===== src/rtl/i2c_bus_arbiter_pkg.sv =====
// Shared types and defaults for the I2C byte-command bus arbiter.
package i2c_bus_arbiter_pkg;

    localparam int unsigned IDLE_TIMEOUT_DEFAULT = 1_000_000;
    // Width of the latched write byte; the arbiter's DATA_WIDTH must not exceed it.
    localparam int unsigned CMD_DIN_W = 8;

    typedef enum logic [2:0] {
        StIdle,
        StBusy,
        StCmd,
        StForceStop,
        StRelease
    } arb_state_t;

    typedef struct packed {
        logic                 start;
        logic                 stop;
        logic                 read;
        logic                 write;
        logic                 ack_in;
        logic [CMD_DIN_W-1:0] din;
    } i2c_cmd_t;

    localparam i2c_cmd_t FORCE_STOP_CMD = '{
        start: 1'b0, stop: 1'b1, read: 1'b0, write: 1'b0, ack_in: 1'b1, din: '0
    };

endpackage


===== src/rtl/i2c_bus_arbiter_rr_picker.sv =====
// Combinational round-robin picker: one-hot pick of the first requester after last_i.
module i2c_bus_arbiter_rr_picker #(
    parameter int unsigned NUM_REQ = 2
) (
    input  logic [NUM_REQ-1:0]         req_i,
    input  logic [$clog2(NUM_REQ)-1:0] last_i,
    output logic [NUM_REQ-1:0]         pick_o
);
    localparam int unsigned IdxW = $clog2(NUM_REQ);

    logic [IdxW-1:0] idx;

    // Walk from the farthest candidate back to the nearest so the nearest one wins.
    always_comb begin
        pick_o = '0;
        idx    = '0;
        for (int unsigned k = NUM_REQ; k >= 1; k--) begin
            idx = IdxW'((32'(last_i) + k) % NUM_REQ);
            if (req_i[idx]) begin
                pick_o      = '0;
                pick_o[idx] = 1'b1;
            end
        end
    end

endmodule


===== src/rtl/i2c_bus_arbiter.sv =====
// Shares one I2C byte-controller command port among NUM_REQ requesters, holding the
// grant for a whole START..STOP transaction and recovering the bus with a forced STOP.
module i2c_bus_arbiter
    import i2c_bus_arbiter_pkg::*;
#(
    parameter int unsigned NUM_REQ      = 2,
    parameter int unsigned DATA_WIDTH   = 8,
    parameter int unsigned IDLE_TIMEOUT = IDLE_TIMEOUT_DEFAULT
) (
    input  logic                          clk_i,
    input  logic                          arstn_i,
    input  logic [NUM_REQ-1:0]            req_i,
    input  logic [NUM_REQ-1:0]            start_i,
    input  logic [NUM_REQ-1:0]            stop_i,
    input  logic [NUM_REQ-1:0]            read_i,
    input  logic [NUM_REQ-1:0]            write_i,
    input  logic [NUM_REQ-1:0]            ack_in_i,
    input  logic [NUM_REQ*DATA_WIDTH-1:0] din_i,
    output logic [NUM_REQ-1:0]            grant_o,
    output logic [NUM_REQ-1:0]            cmd_ack_o,
    output logic [NUM_REQ-1:0]            err_o,
    output logic [DATA_WIDTH-1:0]         dout_o,
    output logic                          ack_out_o,
    output logic                          m_start_o,
    output logic                          m_stop_o,
    output logic                          m_read_o,
    output logic                          m_write_o,
    output logic                          m_ack_in_o,
    output logic [DATA_WIDTH-1:0]         m_din_o,
    input  logic                          m_cmd_ack_i,
    input  logic                          m_ack_out_i,
    input  logic                          m_al_i,
    input  logic [DATA_WIDTH-1:0]         m_dout_i
);
    localparam int unsigned IdxW = $clog2(NUM_REQ);
    localparam int unsigned CntW = $clog2(IDLE_TIMEOUT + 1);

    arb_state_t          state_q;
    logic [NUM_REQ-1:0]  grant_q;
    logic [NUM_REQ-1:0]  err_q;
    logic [IdxW-1:0]     last_q;
    logic [CntW-1:0]     idle_cnt_q;
    logic                in_txn_q;
    logic                guard_q;
    i2c_cmd_t            cmd_q;

    logic [NUM_REQ-1:0]  pick;
    logic [IdxW-1:0]     g_idx;
    i2c_cmd_t            sel_cmd;
    logic                req_g;
    logic                cmd_valid;
    logic                cmd_illegal;
    logic                idle_hit;

    i2c_bus_arbiter_rr_picker #(
        .NUM_REQ(NUM_REQ)
    ) u_picker (
        .req_i (req_i),
        .last_i(last_q),
        .pick_o(pick)
    );

    always_comb begin
        g_idx   = '0;
        sel_cmd = '0;
        req_g   = 1'b0;
        for (int unsigned i = 0; i < NUM_REQ; i++) begin
            if (grant_q[i]) begin
                g_idx          = IdxW'(i);
                req_g          = req_i[i];
                sel_cmd.start  = start_i[i];
                sel_cmd.stop   = stop_i[i];
                sel_cmd.read   = read_i[i];
                sel_cmd.write  = write_i[i];
                sel_cmd.ack_in = ack_in_i[i];
                sel_cmd.din    = CMD_DIN_W'(din_i[i*DATA_WIDTH +: DATA_WIDTH]);
            end
        end
    end

    // The guard cycle after an ack stops a requester's stale command from replaying.
    assign cmd_valid   = !guard_q && |{sel_cmd.start, sel_cmd.stop, sel_cmd.read,
                                       sel_cmd.write, sel_cmd.ack_in};
    assign cmd_illegal = sel_cmd.read && sel_cmd.write;
    assign idle_hit    = idle_cnt_q >= CntW'(IDLE_TIMEOUT - 1);

    always_ff @(posedge clk_i or negedge arstn_i) begin
        if (!arstn_i) begin
            state_q    <= StIdle;
            grant_q    <= '0;
            err_q      <= '0;
            last_q     <= IdxW'(NUM_REQ - 1);
            idle_cnt_q <= '0;
            in_txn_q   <= 1'b0;
            guard_q    <= 1'b0;
            cmd_q      <= '0;
        end else begin
            err_q   <= '0;
            guard_q <= 1'b0;
            // Lost arbitration: another master owns the bus, so just let go, no STOP.
            if (m_al_i && state_q inside {StBusy, StCmd, StForceStop}) begin
                err_q    <= grant_q;
                cmd_q    <= '0;
                in_txn_q <= 1'b0;
                state_q  <= StRelease;
            end else begin
                unique case (state_q)
                    StIdle: begin
                        if (|req_i) begin
                            grant_q    <= pick;
                            idle_cnt_q <= '0;
                            state_q    <= StBusy;
                        end
                    end
                    StBusy: begin
                        if (cmd_valid && cmd_illegal) begin
                            err_q <= grant_q;
                        end else if (cmd_valid) begin
                            cmd_q   <= sel_cmd;
                            state_q <= StCmd;
                        end else if (!req_g) begin
                            if (in_txn_q) begin
                                err_q   <= grant_q;
                                cmd_q   <= FORCE_STOP_CMD;
                                state_q <= StForceStop;
                            end else begin
                                state_q <= StRelease;
                            end
                        end else if (idle_hit) begin
                            err_q      <= grant_q;
                            idle_cnt_q <= CntW'(IDLE_TIMEOUT);
                            if (in_txn_q) begin
                                cmd_q   <= FORCE_STOP_CMD;
                                state_q <= StForceStop;
                            end else begin
                                state_q <= StRelease;
                            end
                        end else begin
                            idle_cnt_q <= idle_cnt_q + 1'b1;
                        end
                    end
                    StCmd: begin
                        if (m_cmd_ack_i) begin
                            if (cmd_q.start) in_txn_q <= 1'b1;
                            if (cmd_q.stop)  in_txn_q <= 1'b0;
                            cmd_q      <= '0;
                            idle_cnt_q <= '0;
                            guard_q    <= 1'b1;
                            state_q    <= StBusy;
                        end
                    end
                    StForceStop: begin
                        if (m_cmd_ack_i) begin
                            cmd_q    <= '0;
                            in_txn_q <= 1'b0;
                            state_q  <= StRelease;
                        end
                    end
                    StRelease: begin
                        grant_q <= '0;
                        last_q  <= g_idx;
                        state_q <= StIdle;
                    end
                    default: state_q <= StIdle;
                endcase
            end
        end
    end

    assign cmd_ack_o  = (state_q == StCmd && m_cmd_ack_i && !m_al_i) ? grant_q : '0;
    assign grant_o    = grant_q;
    assign err_o      = err_q;
    assign m_start_o  = cmd_q.start;
    assign m_stop_o   = cmd_q.stop;
    assign m_read_o   = cmd_q.read;
    assign m_write_o  = cmd_q.write;
    assign m_ack_in_o = cmd_q.ack_in;
    assign m_din_o    = cmd_q.din[DATA_WIDTH-1:0];
    assign dout_o     = m_dout_i;
    assign ack_out_o  = m_ack_out_i;

endmodule


===== config.mk =====
export PLATFORM = ihp-sg13g2
export DESIGN_NAME = i2c_bus_arbiter
export DESIGN_NICKNAME = d
export VERILOG_FILES = /design/src/rtl/i2c_bus_arbiter_pkg.sv /design/src/rtl/i2c_bus_arbiter_rr_picker.sv /design/src/rtl/i2c_bus_arbiter.sv
export SDC_FILE = /design/constraint.sdc
export NUM_CORES = 1
export LEC_CHECK = 0
export BUFFER_PORTS_ARGS = -buffer_cell sg13g2_buf_1
export CAP_MARGIN = 25
export CORE_AREA = 24 24 130 133
export DETAILED_ROUTE_END_ITERATION = 7
export DIE_AREA = 0 0 154 157
export PLACE_DENSITY = 0.75
export SYNTH_ARGS = -nofsm -noshare
export SYNTH_HDL_FRONTEND = slang
export SYNTH_SLANG_ARGS = --single-unit

===== constraint.sdc =====
create_clock -name clk_i -period 3.5 [get_ports clk_i]
set_clock_uncertainty 0.1 [all_clocks]
set_input_delay 0 -clock clk_i [delete_from_list [all_inputs] [get_ports clk_i]]
set_output_delay 0 -clock clk_i [all_outputs]
set_load 0.02 [all_outputs]

Word-level counts from Yosys, hierarchy flattened
Cells that the tools add are included.

word-level totals
  RAM bits = 0
  ROM bits = 0
  bits in registers = 43
  bits in latches = 0
  memories kept = 0
  output and inout bits = 28
  input bits = 41
  word-level logic and storage cells = 122

cells by class
  reduce and logical (&&, ||, !) cells = 25
  multipliers = 0
  muxes and demuxes = 59
  shift-type cells = 0
  div/mod/pow operators = 0
  add/sub/neg operators = 3
  bitwise logic cells = 1
  order comparisons = 5
  equality and inequality tests = 16

operators by type and width
  operator                                                                      count
  20-bit two-way mux                                                            6
  13-bit two-way mux                                                            9
  20-bit case mux with 3 select lines                                           1
  3-bit two-way mux                                                             9
  13-bit case mux with 2 select lines                                           1
  2-bit two-way mux                                                             11
  20-bit by 1-bit adder with 20-bit output, second input constant               1
  20-bit >= comparator, second input constant                                   1
  1-bit two-way mux                                                             17
  3-bit case mux with 4 select lines                                            1
  3-bit nonzero test                                                            4
  2-bit != test, second input constant                                          5
  1-bit logical AND                                                             8
  4-bit AND reduction                                                           2
  7-bit AND reduction                                                           1
  3-bit by 2-bit == test with 1-bit output, second input constant               2
  3-bit by 2-bit != test with 1-bit output, second input constant               2
  3-bit != test, second input constant                                          2
  5-bit by 4-bit != test with 1-bit output, second input constant               1
  5-bit AND reduction                                                           1
  5-bit OR reduction                                                            1
  1-bit by 2-bit less-than comparator with 1-bit output, second input constant  2
  4-bit by 3-bit != test with 1-bit output, second input constant               1
  2-bit case mux with 2 select lines                                            1
  14 further kinds                                                              19

Longest topological paths before layout
Gate-level depths: netlist of run 1.

  depth after elaboration = 9
  mapped depth = 11
  mapped depth without buffers = 6

Cells and area by module
A second synthesis of run 1 with hierarchy kept.

unflattened totals
  cells, all modules = 317
  area, all modules = 4769.3 µm²

modules (own cells, without submodules)
  module                     times used  sequential area each (µm²)  area each (µm²)  cells an instance
  i2c_bus_arbiter            1           2106.5                      4736.6           313
  i2c_bus_arbiter_rr_picker  1           0.0                         32.7             4

Worst setup path after synthesis of run 1
OpenSTA, ideal clock, no wires.

  path type = flip-flop to flip-flop
  start = register idle_cnt_q[0]
  end = register cmd_q, in the netlist m_read_o
  cell stages (with the launch flop) = 10
  path buffers = 3
  required time = 3278 ps
  period minus slack after synthesis = 1535 ps
  library setup time = 122 ps
  data arrival time = 1313 ps
  path slack = 1965 ps
  cells stage by stage = dfrbpq_1 and4_1 buf_8 nand3_1 a221oi_1 nand3b_1 buf_4 and3_1 buf_8 mux2_1

on the way
  word-level cells in the longest chain between the ends = 3

RTL lines
  item                                                RTL line                source
  start, declared                                     i2c_bus_arbiter.sv:42   logic [CntW-1:0] idle_cnt_q;
  start signal, assigned                              i2c_bus_arbiter.sv:131  idle_cnt_q <= CntW'(IDLE_TIMEOUT);
  start signal, assigned                              i2c_bus_arbiter.sv:139  idle_cnt_q <= idle_cnt_q + 1'b1;
  20-bit >= comparator                                i2c_bus_arbiter.sv:85   assign idle_hit = idle_cnt_q >= CntW'(IDLE_TIMEOUT - 1);
  5-bit by 4-bit != test with 1-bit output (no line)  n/a
  4-bit AND reduction (no line)                       n/a
  end signal, assigned                                i2c_bus_arbiter.sv:119  cmd_q <= sel_cmd;
  end, declared                                       i2c_bus_arbiter.sv:45   i2c_cmd_t cmd_q;

Every way passes these cells.
A chain may end at the register's enable or synchronous reset.

Worst setup path after layout of run 1
  start = register state_q[0]
  end = register idle_cnt_q[4]

on the way
  word-level cells in the longest chain between the ends = 5
  elaborated cells on any way between the ends = 15
  classes of those cells = eq/ne: 8; mux: 1; bitwise: 1; reduce/logical: 5

RTL lines
  item                                                                    RTL line                                        source
  start, declared                                                         i2c_bus_arbiter.sv:38                           arb_state_t state_q;
  start signal, assigned                                                  i2c_bus_arbiter.sv:89                           state_q <= StIdle;
  start signal, assigned                                                  i2c_bus_arbiter.sv:105                          state_q <= StRelease;
  start signal, assigned                                                  i2c_bus_arbiter.sv:112                          state_q <= StBusy;
  3-bit by 1-bit == test with 1-bit output, or another cell as far along  i2c_bus_arbiter.sv:101, i2c_bus_arbiter.sv:107
  3-bit nonzero test                                                      i2c_bus_arbiter.sv:101                          if (m_al_i && state_q inside {StBusy, StCmd, StForceStop}) begin
  1-bit logical AND                                                       i2c_bus_arbiter.sv:101
  1-bit inverter (no line)                                                n/a
  7-bit AND reduction (no line)                                           n/a

Parallel ways exist; a longest one is shown, timed or not.

==> summary.txt, run 1 <==
Outcome
  – Status: finished clean

Timing
  – Hold Vio Cnt, Final: 0
  – Tmin final: approximately 2300 ps
  – RSZ-0062 raised after global routing: no
  – Final WS setup: approximately 1200 ps
  – Max-fanout violation count: 0
  – Fmax: around 430 MHz
  – Setup TNS: 0 ps
  – Crit share post-route: between 60% and 70%
  – Fin. max-slew vios: 0
  – Worst hold slack: around 29 ps
  – Slew @ Worst Pin: slightly above 500 ps
  – Final setup vio count: 0
  – Rel. slew slack: about four fifths

Floorplanning
  – Core area: 0.0112 mm2
  – Initial Utilization: 43.8%
  – Row count: 28
  – N_taps: 0
  – Die area: 0.0242 mm2
  – I/O pin cnt: a little under 70
  – Chip Width: around 150 um
  – Die Ht: about 160 um

Layout
  – # fillers: ~640
  – Fin util: 52.3%
  – Layout Nets: between 400 and 500
  – Final non-filler cell area: just under 0.006 mm2
  – Multi-input gate area: approximately 0.0023 mm2
  – Layout cell share with drive strength beyond 1: under 10%
  – Area Overhead vs Synth: 19.4%
  – Non-Filler Instances: between 400 and 500
  – Reg area: ~0.0021 mm2
  – Antenna fix cells: 0

Yosys
  – Post-synth top area cell: dfrbpq_1
  – Proportion of netlist area held by the largest area contributor: a little over two fifths
  – Syn Area/Cell: roughly 14 um2
  – Syn. warnings: 1
  – Mapped Nets: approximately 380
  – Synthesized cell area: around 0.005 mm2
  – Cell count after synthesis: between 300 and 400
  – Top FF cell, synth: dfrbpq_1
  – Unique masters post-synth: 31
  – Synthesis-stage register bit count: 43
  – Sequential share of the synthesized area: between 40% and 50%
  – Top cells by area, synth: dfrbpq_1, o21ai_1, nand2_1, a22oi_1, a21oi_1

Placed design
  – Cells after DPL: between 300 and 400
  – DP Wirelength: ~8000 um
  – IO buf count: 50
  – GPL Wtd Cong: between 0.5 and 0.6
  – Place WS: roughly 1300 ps
  – Post-DP Area: roughly 0.005 mm2

Detailed routing
  – ANT nets after route: 0
  – DRT iter0 DRCs: 237
  – Number of remaining DRC errors: 0
  – Final WL: about 11,000 um
  – Drt pass-1 iters: 4
  – DR WL/cell: around 26 um
  – Vias: roughly 2,800
  – Vias per cell: 6.50

Critical path
  – CP Launch Type: register
  – CP required: approximately 3500 ps
  – Kind of critical path: register to register
  – Critical Path, Cell by Cell: buf_1 -> nor2_1 -> a22oi_1 -> a221oi_1 -> nand3b_1 -> buf_1 -> buf_1 -> nor3_1 -> a21o_1
  – CP max FO: 8
  – WP data arrival: approximately 2300 ps
  – Crit-path slowest cell: a221oi_1
  – Most frequent CP cell: buf_1
  – CP max stage delay: between 400 and 500 ps
  – Crit. End Element: register

Clocking
  – Num CTS Buffers: 9
  – Clock Latency Late Sink: 230 ps
  – TritonCTS clock tree: built
  – Clock sinks: 43
  – Root Buffer: buf_4
  – Clock transition at path regs: 50 ps
  – H-tree levels: 3
  – Buffer levels on the longest clock path: 2
  – Postcts setup bufs: 0

GRT
  – First-pass GRT wire length: roughly 18,000 um
  – Largest net degree at the start of global routing: 9
  – Vias in the first global route: about 2,800
  – GR Overflow Total: 0
  – Global Route Usage Sum: around 6.7%
  – Initial antenna violation count: 0

Power
  – PwrDens: about 320 mW/mm2
  – Overall power: 1.89 mW
  – VDD IR max: 2.86 mV
  – LEAKAGE: about 360 nW

Flow run
  – MaxCap Viol Count: 0

Hold path
  – Hold Path Class: input pin to register
[layout make-up]
cell class | count | area share, %
repair buffers | 107 | 18.5
multi-input cells | 241 | 40.0
clock inverters | 5 | 0.465
flip-flops and latches | 43 | 36.0
inverters | 30 | 2.79
clock buffers | 9 | 2.23
[routing by layer]
layer	up-vias	wire length, um	track usage, %
Metal3	123	5110	10.3
Metal2	1307	5600	17.1
Metal4	0	770	0.463
Metal1	1399	-	-
Metal5	-	0	0
[sequential cells by signal (all words and copies together) (netlist names)]
| name | count |
|---|---|
| m_din_o | 8 |
| m_start_o | 1 |
| in_txn_q | 1 |
| m_write_o | 1 |
| state_q | 3 |
| err_o | 2 |
| m_read_o | 1 |
| grant_o | 2 |
| m_stop_o | 1 |
| idle_cnt_q | 20 |
| last_q | 1 |
| guard_q | 1 |
| m_ack_in_o | 1 |
[Yosys cell counts (all sizes together) (9+ instances only)]
cell type   n
nand3       9
nand2      31
and2       11
nor2       17
nor3       14
a22oi      20
o21ai      47
a21oi      19
dfrbpq     43
nand2b     20
a21o       13
inv        30
buf        27
[logic make-up (layout without fill, tap and decap cells)]
logic type | count (synthesis) | count (layout) | synth area share, %
flops | 43 | 43 | 43.0
compound gates | 103 | 103 | 21.2
simple gates | 137 | 137 | 26.1
mux | 1 | 1 | 0.370
buf+inv | 57 | 151 | 9.30
[critical path: cells and delay by family (launching register included)]
family	cells	cell delay, ps
and+or+nand+nor	3	670
AOI/OAI and AO/OA	3	690
DFF	1	220
buffers and inverters	3	490
[worst paths after layout]
check | from | end | slack, ps | depth (start not counted)
worst min register to register | m_write_o | m_write_o | 200 | 2
worst min-delay path | stop_i[0] | m_stop_o | 30 | 5
max in group asynchronous | arstn_i | idle_cnt_q[9] | 2280 | 5
min in group asynchronous | arstn_i | m_din_o[1] | 250 | 2
worst max register to register | state_q[0] | idle_cnt_q[4] | 1200 | 9
worst max-delay path | state_q[0] | idle_cnt_q[4] | 1200 | 9
[repair_timing]
item | in CTS | in global routing
endpoints found under the hold margin | 25 | 0
gates resized for setup | 0 | 0
hold buffers | 34 | 0
[power breakdown]
part           internal, mW  switching [mW]
Combinational         0.308           0.458
Clock                0.0988           0.115
Sequential            0.840          0.0655
[placed cells by master (no fill, tap or decap), drive strengths merged, types with 17 or more instances in the layout]
master	count
buf	82
o21ai	47
dfrbpq	43
inv	35
dlygate4sd3	34
nand2	31
a22oi	20
nand2b	20
a21oi	19
nor2	17
(Power assumes the default switching activity.)
==> run 2, diff against run 1 <==
--- a/config.mk
+++ b/config.mk
@@ -5,12 +5,13 @@
 export SDC_FILE = /design/constraint.sdc
 export NUM_CORES = 1
 export LEC_CHECK = 0
+export ABC_AREA = 1
 export BUFFER_PORTS_ARGS = -buffer_cell sg13g2_buf_1
 export CAP_MARGIN = 25
-export CORE_AREA = 24 24 130 133
+export CORE_AREA = 24 24 125 128
 export DETAILED_ROUTE_END_ITERATION = 7
-export DIE_AREA = 0 0 154 157
-export PLACE_DENSITY = 0.75
+export DIE_AREA = 0 0 149 152
+export PLACE_DENSITY = 0.77
 export SYNTH_ARGS = -nofsm -noshare
 export SYNTH_HDL_FRONTEND = slang
 export SYNTH_SLANG_ARGS = --single-unit
==> constraint.sdc (replaced) <==
create_clock -name clk_i -period 2.35 [get_ports clk_i]
set_clock_uncertainty 0.1 [all_clocks]
set_input_delay 0 -clock clk_i [delete_from_list [all_inputs] [get_ports clk_i]]
set_output_delay 0 -clock clk_i [all_outputs]
set_load 0.02 [all_outputs]
==> run 2 against run 1 <==
  * Worst hold slack worse by 13 ps
  * Worst setup slack got worse by 930 ps
  * Final area down 6.1%
  * Non-clock buffer count is 9 lower
  * Cell count shrank 5.1%
  * Power rose by 27%
  * Clock-buffer cell count is the same
  * Critical path type unchanged
  * Highest routed layer unchanged
  * Critical path depth up 4
==> summary.txt, run 2 <==
Layout
  – Layout cell share with drive strength beyond 1: under 10%
  – Most frequent cells in the layout: buf_1, nand2_1, inv_1, dfrbpq_1, o21ai_1
  – Top reg by flops: idle_cnt_q
  – # fillers: between 500 and 600
  – Max FFs per register: 20
  – Fin util: between 50 and 60%
  – Reg area: 0.00211 mm2
  – Final non-filler cell area: around 0.0055 mm2
  – Antenna fix cells: 0
  – Area Overhead vs Synth: 22.1%
  – Layout Nets: ~450
  – Multi-input gate area: approximately 0.002 mm2
  – Commonest non-fill, non-tap cell in the layout: buf_1

Critical path
  – WP data arrival: ~2100 ps
  – Kind of critical path: register to register
  – Reg2reg end: m_din_o[7]
  – CP max FO: 8
  – CP required: 2350 ps
  – CP Launch Type: register
  – Number of cells on the worst reg-to-reg path: 13
  – Crit. End Element: register
  – Reg-to-reg slack, setup: 270 ps
  – FF-to-FF Start: grant_o[1]

Timing
  – Slew @ Worst Pin: around 270 ps
  – Fmax: just under 500 MHz
  – Rel. slew slack: 89.2%
  – Crit share post-route: 88.5%
  – RSZ-0062 raised after global routing: no
  – Final setup vio count: 0
  – Fin. max-slew vios: 0
  – Setup TNS: 0 ps
  – Hold Vio Cnt, Final: 0
  – Tmin final: roughly 2100 ps
  – Max-fanout violation count: 0
  – Final WS setup: approximately 270 ps

Hold path
  – Worst Hold Endpoint: m_start_o
  – WHS Path Cells: 4
  – Hold Path Class: input pin to register
  – Min-Delay Startpoint: start_i[1]

GRT
  – GR Overflow Total: 0
  – Initial antenna violation count: 0
  – Vias in the first global route: 2,429
  – Global Route Usage Sum: under 10%
  – First-pass GRT wire length: approximately 16,000 um
  – Largest net degree at the start of global routing: 9

Yosys
  – Unique masters post-synth: 28
  – Top cells by area, synth: dfrbpq_1, nand2_1, o21ai_1, inv_1, a22oi_1
  – Cell count after synthesis: ~320
  – Mapped Nets: approximately 360
  – Proportion of netlist area held by the largest area contributor: a little under half
  – Syn. warnings: 1
  – Most frequent cell after synthesis: nand2_1
  – Synthesis-stage register bit count: 43
  – Sequential share of the synthesized area: approximately 47%
  – Post-synth top area cell: dfrbpq_1
  – Top FF cell, synth: dfrbpq_1
  – Synthesized cell area: around 0.0045 mm2
  – Most instantiated cells after synthesis: nand2_1, dfrbpq_1, inv_1
  – Syn Area/Cell: ~14 um2

Floorplanning
  – I/O pin cnt: 69
  – Row count: 26
  – Core area: roughly 0.0099 mm2
  – Die Ht: 152 um
  – Die area: 0.0226 mm2
  – N_taps: 0
  – Initial Utilization: 45.4%
  – Chip Width: 149 um

Detailed routing
  – Final WL: roughly 10000 um
  – Vias per cell: 5.88
  – Vias: between 2,000 and 2,500
  – DR WL/cell: roughly 24 um
  – Number of remaining DRC errors: 0
  – DRT iter0 DRCs: approximately 210
  – Drt pass-1 iters: 4
  – ANT nets after route: 0

Placed design
  – IO buf count: 50
  – GPL Wtd Cong: between 0.5 and 0.6
  – DP Wirelength: slightly above 7000 um
  – Place WS: about 300 ps
  – Post-DP Area: between 0.004 and 0.005 mm2

Clocking
  – Root Buffer: buf_4
  – Clock sinks: 43
  – Buffer levels on the longest clock path: 2
  – Num CTS Buffers: 9
  – Clock transition at path regs: ~50 ps
  – Clock Latency Late Sink: about 240 ps
  – H-tree levels: 3
  – Post-CTS Resized: 0
  – TritonCTS clock tree: built

Power
  – LEAKAGE: 305 nW
  – Overall power: around 2.4 mW
  – Comb power frac: 35.0%
  – Seq pwr share: 51.8%
  – VDD IR max: roughly 3.3 mV
  – Internal power: 1.63 mW
  – Clock share of power: a little over an eighth
  – Switching power: 0.756 mW
  – Switching Fraction: around a third
  – PwrDens: about 430 mW/mm2

Outcome
  – Status: finished clean

Flow run
  – MaxCap Viol Count: 0
[run 2: cells by family after synthesis]
logic type	synth area share (%)
flops	46.8
buf+inv	9.04
xor+xnor	0.968
simple gates	27.6
mux	0.403
compound gates	15.2
[run 2: power by group through the flow]
stage                     clock (mW)  combinational, mW  sequential, mW
after global routing           0.352              0.936            1.25
after floorplan                    0              0.557            1.29
after CTS                      0.324              0.832            1.24
final                          0.316              0.837            1.24
after global placement             0              0.718            1.25
after detailed placement           0              0.735            1.25
[run 2: area by class of cell]
type | instances | area share, %
flip-flops and latches | 43 | 38.3
inverters | 42 | 4.23
clock inverters | 5 | 0.495
repair buffers | 98 | 18.4
multi-input cells | 216 | 36.1
clock buffers | 9 | 2.38
[run 2: how the worst max path moves through the flow]
| stage | end | depth (start not counted) | slack (ps) | start |
|---|---|---|---|---|
| after floorplan | m_din_o[1] | 14 | 730 | grant_o[0] |
| after global placement | m_din_o[7] | 13 | 460 | grant_o[1] |
| after detailed placement | m_din_o[7] | 13 | 300 | grant_o[1] |
| after CTS | m_din_o[7] | 13 | 280 | grant_o[1] |
| after global routing | m_stop_o | 13 | 60 | grant_o[1] |
| final | m_din_o[7] | 13 | 270 | grant_o[1] |
[run 2: routing by layer]
layer	up-vias	GRT usage, %	wire length [um]
Metal1	1276	-	-
Metal2	1095	15.1	5070
Metal3	59	10.2	4670
Metal4	0	0.0593	260
Metal5	-	0	0
[run 2: metrics by stage]
stage,hold WS (ps),std cells
5_1_grt,27.0,413
2_1_floorplan,-25.9,317
3_3_place_gp,-99.9,366
6_report,16.4,413
4_1_cts,9.09,413
3_5_place_dp,-99.9,366
[run 2: worst max-delay path, cell delays in order (launching register included)]
cell	delay [ps]
dfrbpq_1	210
buf_1	140
inv_2	90
o21ai_1	150
nor2_1	90
nand4_1	130
nand2_2	100
nand3_1	120
nor2_2	190
nand2_2	160
nand3_1	170
buf_1	180
nand2_1	70
o21ai_1	50
[run 2: repair_timing]
item,in CTS,in global routing
hold buffers,33,0
setup buffers,0,0
endpoints found under the hold margin,28,0
==> run 3, diff against run 2 <==
==> constraint.sdc (replaced) <==
create_clock -name clk_i -period 2.35 [get_ports clk_i]
set_clock_uncertainty 0.1 [all_clocks]
set_input_delay 0.47 -clock clk_i [delete_from_list [all_inputs] [get_ports clk_i]]
set_output_delay 0.47 -clock clk_i [all_outputs]
set_load 0.02 [all_outputs]
==> run 3 against run 2 <==
  * Sequential power hardly changed
  * Clock-buffer cell count is the same
  * Clock power about the same
  * Combinational power fell by 10%
  * Utilization decreased by 5.3 points
  * Worst setup slack improved by 31 ps
  * Critical path depth is 1 higher
  * Critical endpoint is now m_din_o[6]
  * Largest cell class unchanged
  * Largest power group unchanged
==> summary.txt, run 3 (synthesized netlist as in run 2, its figures left out) <==
Hold path
  – Worst Hold Endpoint: m_din_o[5]
  – WHS Path Cells: 2
  – Min-Delay Startpoint: m_din_o[5]
  – Hold Path Class: register to register

GRT
  – GR Overflow Total: 0
  – Vias in the first global route: ~2,300
  – Initial antenna violation count: 0
  – Global Route Usage Sum: ~5.5%
  – Largest net degree at the start of global routing: 9
  – First-pass GRT wire length: 14,000 um

Timing
  – Rel. slew slack: just under 90%
  – Final WS setup: about 300 ps
  – RSZ-0062 raised after global routing: no
  – Hold Vio Cnt, Final: 0
  – Slew @ Worst Pin: 281 ps
  – Max-fanout violation count: 0
  – Crit share post-route: 87.2%
  – Final setup vio count: 0
  – Fin. max-slew vios: 0
  – Tmin final: 2050 ps
  – Fmax: approximately 500 MHz
  – Setup TNS: 0 ps

Layout
  – Most frequent cells in the layout: buf_1, nand2_1, inv_1, dfrbpq_1, o21ai_1
  – Max FFs per register: 20
  – Antenna fix cells: 0
  – Layout cell share with drive strength beyond 1: 8.12%
  – Layout Nets: between 400 and 500
  – Fin util: around half
  – Top reg by flops: idle_cnt_q
  – Non-Filler Instances: roughly 380
  – Commonest non-fill, non-tap cell in the layout: buf_1
  – Area Overhead vs Synth: 10.6%

Floorplanning
  – I/O pin cnt: around 70
  – Chip Width: roughly 150 um
  – Initial Utilization: 45.4%
  – Core area: approximately 0.01 mm2
  – N_taps: 0
  – Row count: 26
  – Die Ht: approximately 150 um
  – Die area: 0.0226 mm2

Clocking
  – Post-CTS Resized: 0
  – Clock Latency Late Sink: about 230 ps
  – H-tree levels: 3
  – Num CTS Buffers: 9
  – TritonCTS clock tree: built
  – Root Buffer: buf_4
  – Hold buffers post-CTS: 0
  – Clock transition at path regs: 40 ps
  – Postcts setup bufs: 0
  – Clock sinks: between 40 and 50
  – Buffer levels on the longest clock path: 2

Outcome
  – Status: finished clean

Critical path
  – CP Launch Type: register
  – WP data arrival: 2050 ps
  – Crit. End Element: register
  – Kind of critical path: register to register
  – CP max FO: 8
  – CP required: 2350 ps
  – FF-to-FF Start: idle_cnt_q[1]
  – Reg-to-reg slack, setup: 300 ps
  – Number of cells on the worst reg-to-reg path: 14
  – Reg2reg end: m_din_o[6]

Power
  – VDD IR max: ~6.5 mV
  – Overall power: 2.30 mW
  – LEAKAGE: 321 nW
  – PwrDens: roughly 460 mW/mm2

Detailed routing
  – Number of remaining DRC errors: 0
  – Vias: between 2,000 and 2,500
  – Final WL: 8740 um
  – DRT iter0 DRCs: about 230
  – Vias per cell: ~6
  – ANT nets after route: 0
  – DR WL/cell: ~23 um
  – Drt pass-1 iters: 4

Placed design
  – Place WS: roughly 300 ps
  – GPL Wtd Cong: 0.587
  – DP Wirelength: around 7100 um
  – Cells after DPL: 368
  – IO buf count: 50

Flow run
  – MaxCap Viol Count: 0
[run 3: worst max-delay path, cell delays in order, from the launching register on]
cell and delay [ps]:
dfrbpq_1 210, nand3_1 140, nor3_2 160, a21oi_1 130
nand2_1 50, nand2_1 60, nand2_1 40, nand2_1 40
nand2_1 80, nand2_2 150, nand2_2 120, nand3_1 240
buf_2 170, buf_1 130, o21ai_1 100
[run 3: worst max path at each step]
stage                            end          start  slack, ps
final                     m_din_o[6]  idle_cnt_q[1]        300
after floorplan           m_din_o[1]     write_i[0]        600
after CTS                 m_din_o[7]  idle_cnt_q[1]        300
after global routing      m_din_o[6]  idle_cnt_q[1]        120
after global placement    m_din_o[6]     write_i[1]        380
after detailed placement  m_din_o[6]     write_i[1]        300
[run 3: per-layer routing]
layer   wire length [um]  part of all wire (%)  vias up  track usage, %
Metal5                 0                     0        -               0
Metal4               162                   1.9        0               0
Metal3              4210                    48       30            9.38
Metal2              4360                    50     1039            12.8
Metal1                 -                     -     1217               -
[run 3: cell type report]
| class | count | area (um2) |
|---|---|---|
| fillers | 614 | 4930 |
| multi-input cells | 216 | 1980 |
| flip-flops and latches | 43 | 2110 |
| clock inverters | 5 | 27.2 |
| clock buffers | 9 | 131 |
| repair buffers | 67 | 492 |
| inverters | 42 | 232 |
[run 3: power breakdown]
group          total, mW  switching (mW)  internal, mW
Combinational      0.750           0.513         0.236
Clock              0.314           0.167         0.147
Sequential          1.24          0.0583          1.18
Total               2.30           0.739          1.56
[run 3: per-stage QoR]
stage | instance area (um2) | hold WS (ps)
5_1_grt | 4970 | 213
6_report | 4970 | 191
4_1_cts | 4970 | 193
3_5_place_dp | 4820 | 180
3_3_place_gp | 4820 | 177
2_1_floorplan | 4500 | 169
